`src/rtl/uart_pkg.sv`:
```
// rtl/uart_pkg.sv - shared UART timing defaults and receiver state encoding
//
// Purpose: one definition of bit timing and FSM states shared by the UART
// transmitter and receiver.
// Contents: CLK_PER_BIT_DEF, HALF_BIT_DEF (50 MHz / 9600 baud), rx_state_t.
package uart_pkg;

    localparam int CLK_PER_BIT_DEF = 5208;
    localparam int HALF_BIT_DEF    = 2604;

    typedef enum logic [2:0] {
        ST_IDLE  = 3'd0,
        ST_START = 3'd1,
        ST_DATA  = 3'd2,
        ST_STOP  = 3'd3,
        ST_BREAK = 3'd4
    } rx_state_t;

endpackage

```
`src/rtl/uart_rx_if.sv`:
```
// rtl/uart_rx_if.sv - receiver result interface
//
// Purpose: groups the received-byte outputs of uart_rx.
// Signals: data_out[7:0] last good byte, data_valid one-cycle strobe,
//          frame_err one-cycle strobe, busy receiver not idle.
// Modports: master (driven by uart_rx), slave (consumer).
interface uart_rx_if;

    logic [7:0] data_out;
    logic       data_valid;
    logic       frame_err;
    logic       busy;

    modport master (
        output data_out,
        output data_valid,
        output frame_err,
        output busy
    );

    modport slave (
        input data_out,
        input data_valid,
        input frame_err,
        input busy
    );

endinterface

```
`src/rtl/uart_sync2.sv`:
```
// rtl/uart_sync2.sv - two-flop synchronizer for the asynchronous serial line
//
// Purpose: brings rxd into the clk domain; resets to 1 so the line reads idle.
// Ports: clk, rst (sync, active-high), d async input, q synchronized output.
module uart_sync2 (
    input  logic clk,
    input  logic rst,
    input  logic d,
    output logic q
);

    logic meta;

    always_ff @(posedge clk) begin
        if (rst) begin
            meta <= 1'b1;
            q    <= 1'b1;
        end else begin
            meta <= d;
            q    <= meta;
        end
    end

endmodule

```
`src/rtl/uart_rx.sv`:
```
// rtl/uart_rx.sv - 8N1 UART receiver with mid-bit sampling and break handling
//
// Purpose: receives LSB-first 8N1 frames on rxd, reports good bytes and
// framing errors.
// Params: CLK_PER_BIT clocks per bit, HALF_BIT clocks to start-bit mid-point.
// Ports: clk, rst (sync, active-high), rxd async serial line (idle high),
//        rx_if (master): data_out, data_valid, frame_err, busy.
module uart_rx
    import uart_pkg::*;
#(
    parameter int CLK_PER_BIT = CLK_PER_BIT_DEF,
    parameter int HALF_BIT    = HALF_BIT_DEF
) (
    input  logic       clk,
    input  logic       rst,
    input  logic       rxd,
    uart_rx_if.master  rx_if
);

    localparam logic [15:0] BIT_END  = 16'(CLK_PER_BIT - 1);
    localparam logic [15:0] HALF_END = 16'(HALF_BIT - 1);

    logic        rxd_s;
    logic        rxd_prev;

    rx_state_t   state, state_n;
    logic [15:0] cnt, cnt_n;
    logic [2:0]  idx, idx_n;
    logic [7:0]  shreg, shreg_n;
    logic [7:0]  data_r, data_n;
    logic        dv_r, dv_n;
    logic        fe_r, fe_n;

    uart_sync2 u_sync (
        .clk (clk),
        .rst (rst),
        .d   (rxd),
        .q   (rxd_s)
    );

    always_ff @(posedge clk) begin
        if (rst) begin
            state    <= ST_IDLE;
            cnt      <= '0;
            idx      <= '0;
            shreg    <= '0;
            data_r   <= '0;
            dv_r     <= 1'b0;
            fe_r     <= 1'b0;
            rxd_prev <= 1'b1;
        end else begin
            state    <= state_n;
            cnt      <= cnt_n;
            idx      <= idx_n;
            shreg    <= shreg_n;
            data_r   <= data_n;
            dv_r     <= dv_n;
            fe_r     <= fe_n;
            // Tracked in every state so a falling edge in the very cycle STOP
            // hands back to IDLE is still seen as 1->0.
            rxd_prev <= rxd_s;
        end
    end

    always_comb begin
        state_n = state;
        cnt_n   = cnt + 16'd1;
        idx_n   = idx;
        shreg_n = shreg;
        data_n  = data_r;
        dv_n    = 1'b0;
        fe_n    = 1'b0;

        case (state)
            ST_IDLE: begin
                cnt_n = '0;
                if (rxd_prev && !rxd_s) begin
                    state_n = ST_START;
                end
            end

            ST_START: begin
                if (cnt == HALF_END) begin
                    cnt_n = '0;
                    if (!rxd_s) begin
                        idx_n   = '0;
                        state_n = ST_DATA;
                    end else begin
                        // Start bit gone by its mid-point: treat as a glitch.
                        state_n = ST_IDLE;
                    end
                end
            end

            ST_DATA: begin
                if (cnt == BIT_END) begin
                    cnt_n          = '0;
                    shreg_n[idx]   = rxd_s;
                    idx_n          = idx + 3'd1;
                    if (idx == 3'd7) begin
                        state_n = ST_STOP;
                    end
                end
            end

            ST_STOP: begin
                if (cnt == BIT_END) begin
                    cnt_n = '0;
                    if (rxd_s) begin
                        data_n  = shreg;
                        dv_n    = 1'b1;
                        state_n = ST_IDLE;
                    end else begin
                        fe_n    = 1'b1;
                        state_n = ST_BREAK;
                    end
                end
            end

            ST_BREAK: begin
                // Wait out a held-low line; no edge can start a frame here.
                cnt_n = '0;
                if (rxd_s) begin
                    state_n = ST_IDLE;
                end
            end

            default: begin
                cnt_n   = '0;
                state_n = ST_IDLE;
            end
        endcase
    end

    assign rx_if.data_out   = data_r;
    assign rx_if.data_valid = dv_r;
    assign rx_if.frame_err  = fe_r;
    assign rx_if.busy       = (state != ST_IDLE);

endmodule

```
`src/flat_wrapper.sv`:
```
// flat-port wrapper written by rule: the top's interface ports become plain ports
module uart_rx_flat import uart_pkg::*;
#(
    parameter int CLK_PER_BIT = CLK_PER_BIT_DEF,
    parameter int HALF_BIT    = HALF_BIT_DEF
)
  (clk, rst, rxd, rx_if_data_out, rx_if_data_valid, rx_if_frame_err, rx_if_busy);
  uart_rx_if rx_if_i ();
  input  logic clk;
  input  logic rst;
  input  logic rxd;
  output wire logic [$bits(rx_if_i.data_out)-1:0] rx_if_data_out;
  output wire logic [$bits(rx_if_i.data_valid)-1:0] rx_if_data_valid;
  output wire logic [$bits(rx_if_i.frame_err)-1:0] rx_if_frame_err;
  output wire logic [$bits(rx_if_i.busy)-1:0] rx_if_busy;
  assign rx_if_data_out = rx_if_i.data_out;
  assign rx_if_data_valid = rx_if_i.data_valid;
  assign rx_if_frame_err = rx_if_i.frame_err;
  assign rx_if_busy = rx_if_i.busy;
  uart_rx #(.CLK_PER_BIT(CLK_PER_BIT), .HALF_BIT(HALF_BIT)) u_core (.clk(clk), .rst(rst), .rxd(rxd), .rx_if(rx_if_i));
endmodule
```
`config.mk`:
```
export PLATFORM = asap7
export DESIGN_NAME = uart_rx_flat
export DESIGN_NICKNAME = d
export VERILOG_FILES = /design/src/rtl/uart_pkg.sv /design/src/rtl/uart_rx_if.sv /design/src/rtl/uart_sync2.sv /design/src/rtl/uart_rx.sv /design/src/flat_wrapper.sv
export SDC_FILE = /design/constraint.sdc
export NUM_CORES = 1
export LEC_CHECK = 0
export BUFFER_PORTS_ARGS = -buffer_cell BUFx2_ASAP7_75t_R
export CAP_MARGIN = 20
export CORE_MARGIN = 1
export CORE_UTILIZATION = 60
export CORNER = WC
export DETAILED_ROUTE_END_ITERATION = 10
export MAX_ROUTING_LAYER = M5
export PLACE_DENSITY = 0.91
export SYNTH_ARGS = -nofsm -noshare
export SYNTH_HDL_FRONTEND = slang
export SYNTH_SLANG_ARGS = --single-unit
```
`constraint.sdc`:
```
# times in ps, capacitances in fF
create_clock -name clk -period 824 [get_ports clk]
set_input_delay 82.4 -clock clk [delete_from_list [all_inputs] [get_ports clk]]
set_output_delay 82.4 -clock clk [all_outputs]
set_load 2 [all_outputs]
```
==> impl_metrics.toml, run 1 <==
[run_status]
status = "finished, final reports clean"

[sta]
worst_slew_pin_slew_ps = 230
period_needed_ps = 525
period_share = 0.637
relSlewSlack = 0.281
skew_ps = 10.6
rsz0062_at_grt = "no"
setup_tns_ps = 0
hold_viol_final = 0
max_freq_mhz = 1910
setup_viol = 0
finalMaxSlewViolations = 0

[power]
comb_power_share = 0.113
p_per_area_nw_per_um2 = 2980
switching_share = 0.233
p_sw_mw = 0.0226
leakage_nw = 413
vdd_drop_max_mv = 1.14
intPower_mw = 0.0739
clkPwrFrac = 0.360
seqPwrFrac = 0.527

[worst_hold_path]
hp-class = "input port to flop"
hp-start = "rst"
hold_path_depth = 2
min_to = "u_core.idx[1]"

[setup_path]
reg2regPathDepth = 6
crit_type = "flop to flop"
worstPathMaxFanout = 6
worst_setup_path_start_kind = "flop"
crit-reg2reg-launch = "u_core.cnt[3]"
crit_required_ps = 892
worstReg2RegEnd = "u_core.cnt[14]"
r2r_setup_slack_ps = 299
endpoint_kind = "flop"
cp_data_arrival_time_ps = 593

[clocking]
htreeDepth = 2
cts_max_path_buffers = 2
cts_hold_buf = 0
clk_latency_ps = 83
ctsRootBufferMaster = "BUFx2"
cts_made_buffers = 5
cts_resized = 0
cts_tree = "built"
cts_sinks = 43
cts.clk_slew.worst_paths_ps = 63
postCtsSetupRepairBufs = 0

[synth]
avgSynthCellArea_um2 = 0.121
ys_top_cells_by_count = "43 x DFFHQNx1, 32 x INVx1, 29 x NAND2x1, 28 x AND3x1, 19 x BUFx2"
synth_ff_type = "DFFHQNx1"
synth_nets = 255
syn_area_um2 = 30.6
yosys_warnings = 1
ys_seq_area_frac = 0.410
synth.distinct_cells = 24
synth_top_cell_by_area = "DFFHQNx1"
ys_ff_latch = 43
yosysMostFrequentCell = "DFFHQNx1"
synthArstFlopShare = 0
synth.area.top_cells = "DFFHQNx1 41%, NAND2x1 8.3%, AND3x1 8.0%, OA211x2 5.0%, OR3x1 4.9%"
syn-instance-count = 252
synth_top_area_share = 0.410

[floorplan]
die_h_um = 9.14
pin_count = 14
core_area_um2 = 49.7
die_w_um = 9.14
row_count = 26
start_util = 0.616
design.die.area_um2 = 83.5

[detailed_routing]
via_per_inst = 6.61
drtIter0Drc = 20
dr.pass1.iters = 3
drc = 0
wire_per_inst_um = 1.46
wirelength_um = 444
vias = 2009
ant_nets = 0

[global_route]
grt_overflow_total = 0
grt_pass1_wl_um = 770
gr-usage-all-layers = 0.0886
grt_pass1_vias = 1880
grt_max_degree = 25

[placed_design]
portBuffers = 13
place_hpwl_um = 325
place_congestion = 0.531

[layout]
nFillCells = 255
syn2layout_area_growth_pct = 6.49
drive_above_1_share = 0.234
final_util = 0.656
n_antenna_cell = 0
finalNetCount = 254

[flow_run]
max-cap-violations = 0
## area by class of cell
type | count | area [um2] | share of cell area
Multi-Input combinational cell | 156 | 15.1 | 0.463
Sequential cell | 43 | 12.5 | 0.385
Timing Repair Buffer | 13 | 0.948 | 0.0291
Clock buffer | 8 | 1.08 | 0.0331
Tap cell | 52 | 1.52 | 0.0466
Inverter | 32 | 1.40 | 0.0430
## flip-flops by register name, summed over array words and instances, names as in the netlist
signal,cells
u_core.u_sync.q,1
u_core.rx_if.data_valid,1
u_core.u_sync.meta,1
u_core.shreg,8
u_core.rxd_prev,1
u_core.cnt,16
u_core.rx_if.data_out,8
u_core.idx,3
u_core.rx_if.frame_err,1
u_core.state,3
## layout by cell type (no fill, tap or decap)
master	count
OAI21x1	6
AND3x2	1
BUFx24	1
AND4x1	9
OA21x2	6
AND2x2	7
OA211x2	13
AO21x1	6
NAND3x1	2
OR5x1	1
NAND2x1	29
INVx1	32
AO32x1	1
DFFHQNx1	43
BUFx10	1
BUFx2	19
NOR2x1	9
OR4x1	2
XOR2x2	2
OR3x1	17
OR2x2	9
AOI21x1	2
AOI22x1	1
AND5x1	5
AND3x1	28
## per-stage QoR
step / power, mW / std cells / hold WS (ps) / setup WS [ps] / area, um2
3_3_place_gp: 0.0639 / 296 / 69.4 / 311 / 31.5
2_1_floorplan: 0.0627 / 252 / 67.4 / 323 / 30.6
6_report: 0.0969 / 304 / 13.8 / 299 / 32.6
4_1_cts: 0.0969 / 304 / 13.2 / 301 / 32.6
5_1_grt: 0.0990 / 304 / 11.1 / 288 / 32.6
3_5_place_dp: 0.0640 / 296 / 68.9 / 305 / 31.5
## worst max-delay path: stages, from the launching register on
cell and delay, ps:
DFFHQNx1 114, OR4x1 83, OR5x1 96, OR3x1 64
OR3x1 65, XOR2x2 57, AND2x2 28
## cell families (layout without fill, tap and decap cells)
kind of cell | after synthesis | after routing | share of synthesized area
xor+xnor | 2 | 2 | 0.0105
compound gates | 35 | 35 | 0.126
simple gates | 119 | 119 | 0.357
flops | 43 | 43 | 0.410
buf+inv | 53 | 53 | 0.0968
## worst max path at each step
| stage | startpoint | endpoint | cells past startpoint |
|---|---|---|---|
| final | u_core.cnt[3] | u_core.cnt[14] | 6 |
| after global routing | u_core.cnt[0] | u_core.cnt[14] | 6 |
| after CTS | u_core.cnt[0] | u_core.cnt[14] | 6 |
| after detailed placement | u_core.cnt[3] | u_core.cnt[14] | 6 |
| after global placement | u_core.cnt[3] | u_core.cnt[14] | 6 |
| after floorplan | u_core.cnt[3] | u_core.cnt[14] | 6 |
## power by group through the flow
| stage | Combinational [mW] | Clock [mW] | Sequential (mW) |
|---|---|---|---|
| 3_5_place_dp | 0.0108 | 0 | 0.0531 |
| 4_1_cts | 0.0109 | 0.0350 | 0.0510 |
| 2_1_floorplan | 0.00977 | 0 | 0.0529 |
| 5_1_grt | 0.0115 | 0.0363 | 0.0512 |
| 6_report | 0.0110 | 0.0349 | 0.0511 |
| 3_3_place_gp | 0.0108 | 0 | 0.0531 |
## metal layers
layer / GRT usage / up-vias / share of wire / routed length (um)
M1: - / 839 / - / -
M2: 0.147 / 1082 / 0.41 / 183
M3: 0.140 / 74 / 0.50 / 224
M4: 0.0158 / 14 / 0.050 / 22
M5: 0.0275 / 0 / 0.029 / 13
M6: - / 0 / 0 / 0
M7: - / - / 0 / 0
Note: power is estimated with default switching activity, not from simulation.
==> run 2: changes to the inputs <==
--- a/config.mk
+++ b/config.mk
@@ -5,6 +5,7 @@
 export SDC_FILE = /design/constraint.sdc
 export NUM_CORES = 1
 export LEC_CHECK = 0
+export ABC_AREA = 1
 export BUFFER_PORTS_ARGS = -buffer_cell BUFx2_ASAP7_75t_R
 export CAP_MARGIN = 20
 export CORE_MARGIN = 1
@@ -12,7 +13,7 @@
 export CORNER = WC
 export DETAILED_ROUTE_END_ITERATION = 10
 export MAX_ROUTING_LAYER = M5
-export PLACE_DENSITY = 0.91
+export PLACE_DENSITY = 0.9
 export SYNTH_ARGS = -nofsm -noshare
 export SYNTH_HDL_FRONTEND = slang
 export SYNTH_SLANG_ARGS = --single-unit
==> constraint.sdc (replaced) <==
# times in ps, capacitances in fF
create_clock -name clk -period 522 [get_ports clk]
set_input_delay 52.2 -clock clk [delete_from_list [all_inputs] [get_ports clk]]
set_output_delay 52.2 -clock clk [all_outputs]
set_load 2 [all_outputs]
==> run 2 against run 1 <==
Against the previous run:
- critical path depth up 2
- largest cell class unchanged
- non-clock buffer count rose by 3
- critical endpoint is now u_core.idx[1]
- largest power group unchanged
- via count increased by 10%
- first-iteration DRC count fell by 10%
- worst setup slack worse by 230 ps
==> impl_metrics.toml, run 2 <==
[run_status]
status = "finished, final reports clean"

[sta]
hold_viol_final = 0
period_share = 0.870
relSlewSlack = 0.398
setup_tns_ps = 0
worst_slew_pin_slew_ps = 193
max_freq_mhz = 2200
setup_viol = 0
finalMaxSlewViolations = 0
period_needed_ps = 454
skew_ps = 8.61
rsz0062_at_grt = "no"

[layout]
design_area_um2 = 40.9
multi_input_area_um2 = 22.5
n_antenna_cell = 0
largest-register = "u_core.cnt"
finalNetCount = 318
mostFrequentLayoutCell = "INVx1"
largest_register_ffs = 16
syn2layout_area_growth_pct = 6.49
regArea_um2 = 12.5
nFillCells = 310
final_cell_mix = "46 x INVx1, 43 x DFFHQNx1, 41 x NAND2x1"
drive_above_1_share = 0.244

[synth]
syn_area_um2 = 38.4
synth_top_area_share = 0.327
synth_ff_type = "DFFHQNx1"
ys_top_cells_by_count = "46 x INVx1, 43 x DFFHQNx1, 41 x NAND2x1, 25 x AOI21x1, 25 x NOR2x1"
synth_nets = 304
yosys_warnings = 1
synthArstFlopShare = 0
avgSynthCellArea_um2 = 0.128
ys_ff_latch = 43
synth.distinct_cells = 31
synth_top_cell_by_area = "DFFHQNx1"
yosysMostFrequentCell = "INVx1"
ys_seq_area_frac = 0.327
syn-instance-count = 301
synth.area.top_cells = "DFFHQNx1 33%, NAND2x1 9.3%, AOI21x1 7.6%, NOR2x1 5.7%, INVx1 5.2%"

[global_route]
grt_overflow_total = 0
grt_pass1_vias = 2151
grt_pass1_wl_um = 929
grt_max_degree = 19
gr-usage-all-layers = 0.0924

[floorplan]
core_area_um2 = 62.2
die_h_um = 10.0
start_util = 0.618
die_w_um = 10.0
row_count = 29
design.die.area_um2 = 100
pin_count = 14

[clocking]
cts_max_path_buffers = 2
clk_latency_ps = 82
cts.clk_slew.worst_paths_ps = 59
htreeDepth = 2
cts_sinks = 43
cts_tree = "built"
cts_resized = 0
ctsRootBufferMaster = "BUFx2"
cts_made_buffers = 5

[detailed_routing]
wire_per_inst_um = 1.37
drc = 0
via_per_inst = 5.92
wirelength_um = 512
ant_nets = 0
drtIter0Drc = 18
dr.pass1.iters = 3
vias = 2213

[power]
intPower_mw = 0.113
clkPwrFrac = 0.245
p_sw_mw = 0.0572
seqPwrFrac = 0.490
p_per_area_nw_per_um2 = 4170
vdd_drop_max_mv = 1.41
leakage_nw = 489
switching_share = 0.336
comb_power_share = 0.265

[placed_design]
place_congestion = 0.528
portBuffers = 13
place_area_um2 = 40.1
place_hpwl_um = 400

[setup_path]
worstPathMaxFanout = 7
worst_setup_path_start_kind = "flop"
cp_data_arrival_time_ps = 512
worstReg2RegEnd = "u_core.idx[1]"
endpoint_kind = "flop"
crit_type = "flop to flop"
reg2regPathDepth = 8
startpoint = "u_core.cnt[10]"
crit-reg2reg-launch = "u_core.cnt[10]"
crit_required_ps = 580
cp-endpoint = "u_core.idx[1]"
r2r_setup_slack_ps = 68

[worst_hold_path]
hp-class = "input port to flop"

[flow_run]
max-cap-violations = 0
-- run 2: cell types whose count changed after synthesis, moves of 9 or more --
cell and change:
INVx1 +14, NAND3x1 +9, NOR2x1 +16, BUFx2 -15
OAI21x1 +11, NOR2x2 +13, NAND2x1 +12, OR3x1 -10
AOI21x1 +23, AND3x1 -15, OA211x2 -13
-- run 2: kinds of logic (layout without fill, tap and decap cells) --
group                     after synthesis  in the layout  share of synthesized area
DFF                                    43             43                      0.327
AOI/OAI and AO/OA                      48             48                      0.145
xor gates and xnor gates                8              8                     0.0334
buffers and inverters                  58             73                     0.0877
and+or+nand+nor                       144            144                      0.407
-- run 2: per-stage QoR --
step / total power [mW] / worst slack (ps) / hold WS (ps) / utilization / std cells
CTS: 0.171 / 69.5 / 8.23 / 0.658 / 374
floorplan: 0.128 / 112 / 67.4 / - / 301
detailed placement: 0.132 / 84.4 / 68.5 / 0.644 / 365
global route: 0.176 / 47.2 / 6.88 / 0.658 / 374
finish: 0.170 / 68.1 / 10.6 / 0.658 / 374
global placement: 0.131 / 90.3 / 68.1 / 0.644 / 365
-- run 2: power by group through the flow --
stage	clock network [mW]	logic, mW	registers [mW]
floorplan	0	0.0421	0.0861
global placement	0	0.0444	0.0869
detailed placement	0	0.0451	0.0869
CTS	0.0425	0.0454	0.0835
global route	0.0446	0.0477	0.0838
finish	0.0417	0.0451	0.0835
-- run 2: how the worst min path moves through the flow --
stage,startpoint,end,slack (ps),cells past startpoint
6_report,rst,u_core.cnt[15],11,3
5_1_grt,rst,u_core.cnt[15],7,3
3_3_place_gp,u_core.u_sync.meta,u_core.u_sync.q,68,1
4_1_cts,rst,u_core.cnt[15],8,3
2_1_floorplan,u_core.u_sync.meta,u_core.u_sync.q,67,1
3_5_place_dp,u_core.u_sync.meta,u_core.u_sync.q,69,1
-- run 2: routing by layer --
metal | routed length, um | part of all wire | GRT usage | vias to the layer above
M2 | 222 | 0.43 | 0.166 | 1165
M6 | 0 | 0 | - | 0
M3 | 245 | 0.48 | 0.137 | 70
M1 | - | - | - | 968
M5 | 10 | 0.020 | 0.0223 | 0
M7 | 0 | 0 | - | -
M4 | 33 | 0.064 | 0.0197 | 10
-- run 2: final cells by class --
class / instances / share of cell area
multi-input cells: 200 / 0.550
repair buffers: 16 / 0.0285
clock buffers: 7 / 0.0168
flip-flops and latches: 43 / 0.307
well taps: 58 / 0.0414
inverters: 49 / 0.0546
clock inverters: 1 / 0.00178
-- run 2: critical path, cell delays in order (launching register included) --
cell and delay [ps]:
DFFHQNx1 124, NOR2x2 40, NAND2x1 35, NOR2x2 30, NAND3x2 35, AOI21x1 62
NAND2x2 49, OAI21x1 30, NOR2x2 21
-- run 2: what timing repair did --
item | in CTS | in global routing
endpoints found under the hold margin | 1 | 0
hold buffers | 1 | 0
setup buffers | 0 | 0
==> run 3: changes to the inputs <==
--- a/config.mk
+++ b/config.mk
@@ -14,6 +14,9 @@
 export DETAILED_ROUTE_END_ITERATION = 10
 export MAX_ROUTING_LAYER = M5
 export PLACE_DENSITY = 0.9
+export RECOVER_POWER = 100
 export SYNTH_ARGS = -nofsm -noshare
 export SYNTH_HDL_FRONTEND = slang
+export SYNTH_HIERARCHICAL = 1
+export SYNTH_MINIMUM_KEEP_SIZE = 0
 export SYNTH_SLANG_ARGS = --single-unit
==> run 3 against run 2 <==
Against the previous run:
- clock power rose by 20%
- total power fell by 15%
- register-to-register slack lost 22 ps
- area after synthesis decreased by 1.9%
- fmax shrank 4.7%
- critical path depth grew 2
- worst hold slack improved by 0.67 ps
- first-iteration DRC count increased by 110%
- critical endpoint is now u_core/state[2]
==> impl_metrics.toml, run 3 <==
[power]
power.total_mw = 0.145
leakage_nw = 507
vdd_drop_max_mv = 1.50
comb_power_share = 0.114
seqPwrFrac = 0.541
p_sw_mw = 0.0381
p_per_area_nw_per_um2 = 3570
switching_share = 0.263
clkPwrFrac = 0.345
intPower_mw = 0.107

[setup_path]
cp_data_arrival_time_ps = 536
worst_setup_path_start_kind = "flop"
crit_type = "flop to flop"
endpoint_kind = "flop"
worstPathMaxFanout = 6
crit-reg2reg-launch = "u_core/cnt[13]"
worstReg2RegEnd = "u_core/state[2]"
r2r_setup_slack_ps = 46
reg2regPathDepth = 10
crit_required_ps = 582

[synth]
ys_top_cells_by_count = "51 x INVx1, 43 x DFFHQNx1, 35 x NAND2x1, 29 x NOR2x1, 21 x AOI21x1"
synth_top_area_share = 0.333
yosysMostFrequentCell = "INVx1"
synthArstFlopShare = 0
syn_area_um2 = 37.6
ys_seq_area_frac = 0.333
yosys_warnings = 34
ys_ff_latch = 43
synth_nets = 303
synth.distinct_cells = 28
synth_xor_area_frac = 0.0341
synth_ff_type = "DFFHQNx1"
syn-instance-count = 300
synth_top_cell_by_area = "DFFHQNx1"
synth-compound-area-share = 0.129
avgSynthCellArea_um2 = 0.125
synth.area.top_cells = "DFFHQNx1 33%, NAND2x1 8.1%, NAND3x1 6.8%, NOR2x1 6.7%, AOI21x1 6.5%"
synth-simple-area-share = 0.416
synth_fa_ha_area_frac = 0
synth_comb_area_leader = "simple AND/OR/NAND/NOR gates"

[global_route]
grt_overflow_total = 0
grt_pass1_vias = 2240
gr-usage-all-layers = 0.0962
grt_max_degree = 20
grt_pass1_wl_um = 961

[placed_design]
place_congestion = 0.535
portBuffers = 13
place_hpwl_um = 427
place_area_um2 = 39.9

[sta]
period_needed_ps = 476
relSlewSlack = 0.442
max_freq_mhz = 2100
setup_viol = 0
rsz0062_at_grt = "no"
period_share = 0.912
skew_ps = 9.09
hold_viol_final = 0
finalMaxSlewViolations = 0
worst_slew_pin_slew_ps = 179
setup_tns_ps = 0

[clocking]
cts_max_path_buffers = 2
cts_sinks = 43
cts_made_buffers = 5
clk_latency_ps = 83
htreeDepth = 2
cts_resized = 0
cts.clk_slew.worst_paths_ps = 65
cts_tree = "built"
ctsRootBufferMaster = "BUFx2"

[detailed_routing]
wire_per_inst_um = 1.46
drc = 0
ant_nets = 0
vias = 2338
wirelength_um = 549
via_per_inst = 6.20
dr.pass1.iters = 2
drtIter0Drc = 38

[layout]
drive_above_1_share = 0.219
n_antenna_cell = 0
final_cell_mix = "53 x INVx1, 43 x DFFHQNx1, 35 x NAND2x1"
design_area_um2 = 40.7
mostFrequentLayoutCell = "INVx1"
largest_register_ffs = 16
largest-register = "u_core/cnt"
finalNetCount = 321
syn2layout_area_growth_pct = 8.02

[floorplan]
start_util = 0.610
row_count = 29
die_w_um = 9.92
core_area_um2 = 61.7
die_h_um = 9.92
design.die.area_um2 = 98.4
pin_count = 14

[worst_hold_path]
hp-class = "input port to flop"
min_to = "u_core/u_sync/meta"
hp-start = "rxd"
hold_path_depth = 4

[flow_run]
max-cap-violations = 0

[run_status]
status = "finished, final reports clean"
## run 3: repair_timing
item / 4_1_cts / 5_1_grt
setup buffers: 0 / 0
setup endpoints to repair: 0 / 0
endpoints found under the hold margin: 1 / 0
hold buffers: 1 / 0
## run 3: area by class of cell
cell class,instances,area [um2]
repair buffers,19,1.39
well taps,58,1.69
flip-flops and latches,43,12.5
clock buffers,6,0.802
inverters,56,2.49
clock inverters,2,0.146
fillers,325,21.1
multi-input cells,193,21.6
## run 3: metal layers
layer | routed length, um | GRT usage | vias up
M3 | 274 | 0.150 | 94
M6 | 0 | - | 0
M7 | 0 | - | -
M4 | 38 | 0.0149 | 11
M5 | 10 | 0.0203 | 0
M1 | - | - | 977
M2 | 225 | 0.173 | 1256
## run 3: how the worst max path moves through the flow
stage | to | depth (start not counted) | from | slack [ps]
4_1_cts | u_core/state[2] | 9 | u_core/cnt[12] | 59
3_3_place_gp | u_core/cnt[11] | 8 | u_core/cnt[12] | 83
3_5_place_dp | u_core/cnt[11] | 8 | u_core/cnt[12] | 72
5_1_grt | u_core/rx_if.data_out[1] | 8 | u_core/cnt[0] | 26
2_1_floorplan | u_core/cnt[8] | 8 | u_core/cnt[10] | 89
6_report | u_core/state[2] | 10 | u_core/cnt[13] | 46
## run 3: through the flow
stage	instances	util	hold WS, ps	setup slack [ps]
final	377	0.659	11.3	45.9
after global routing	377	0.659	6.40	25.7
after CTS	377	0.662	11.2	59.3
after detailed placement	368	0.646	75.7	71.5
after global placement	368	0.646	74.4	82.9
after floorplan	300	-	58.8	89.1
## run 3: cell families after synthesis
logic type	count (synthesis)
flip-flops	43
buffers and inverters	64
AO/OA/AOI/OAI	43
AND/OR/NAND/NOR	142
XOR/XNOR	8
## run 3: power groups by stage
stage / clock network (mW) / registers [mW] / logic (mW)
global route: 0.0526 / 0.0786 / 0.0173
finish: 0.0501 / 0.0785 / 0.0166
floorplan: 0 / 0.0816 / 0.0142
CTS: 0.0504 / 0.0785 / 0.0166
global placement: 0 / 0.0818 / 0.0161
detailed placement: 0 / 0.0818 / 0.0164
## run 3: critical path: stages (launching register included)
cell and delay (ps):
DFFHQNx1 130, INVx1 53, NOR2x1 27, NAND2x1 26
NOR2x1 22, AOI21x1 35, AOI21x1 34, BUFx2 52
INVx2 32, OAI21x1 21, AOI21x1 20
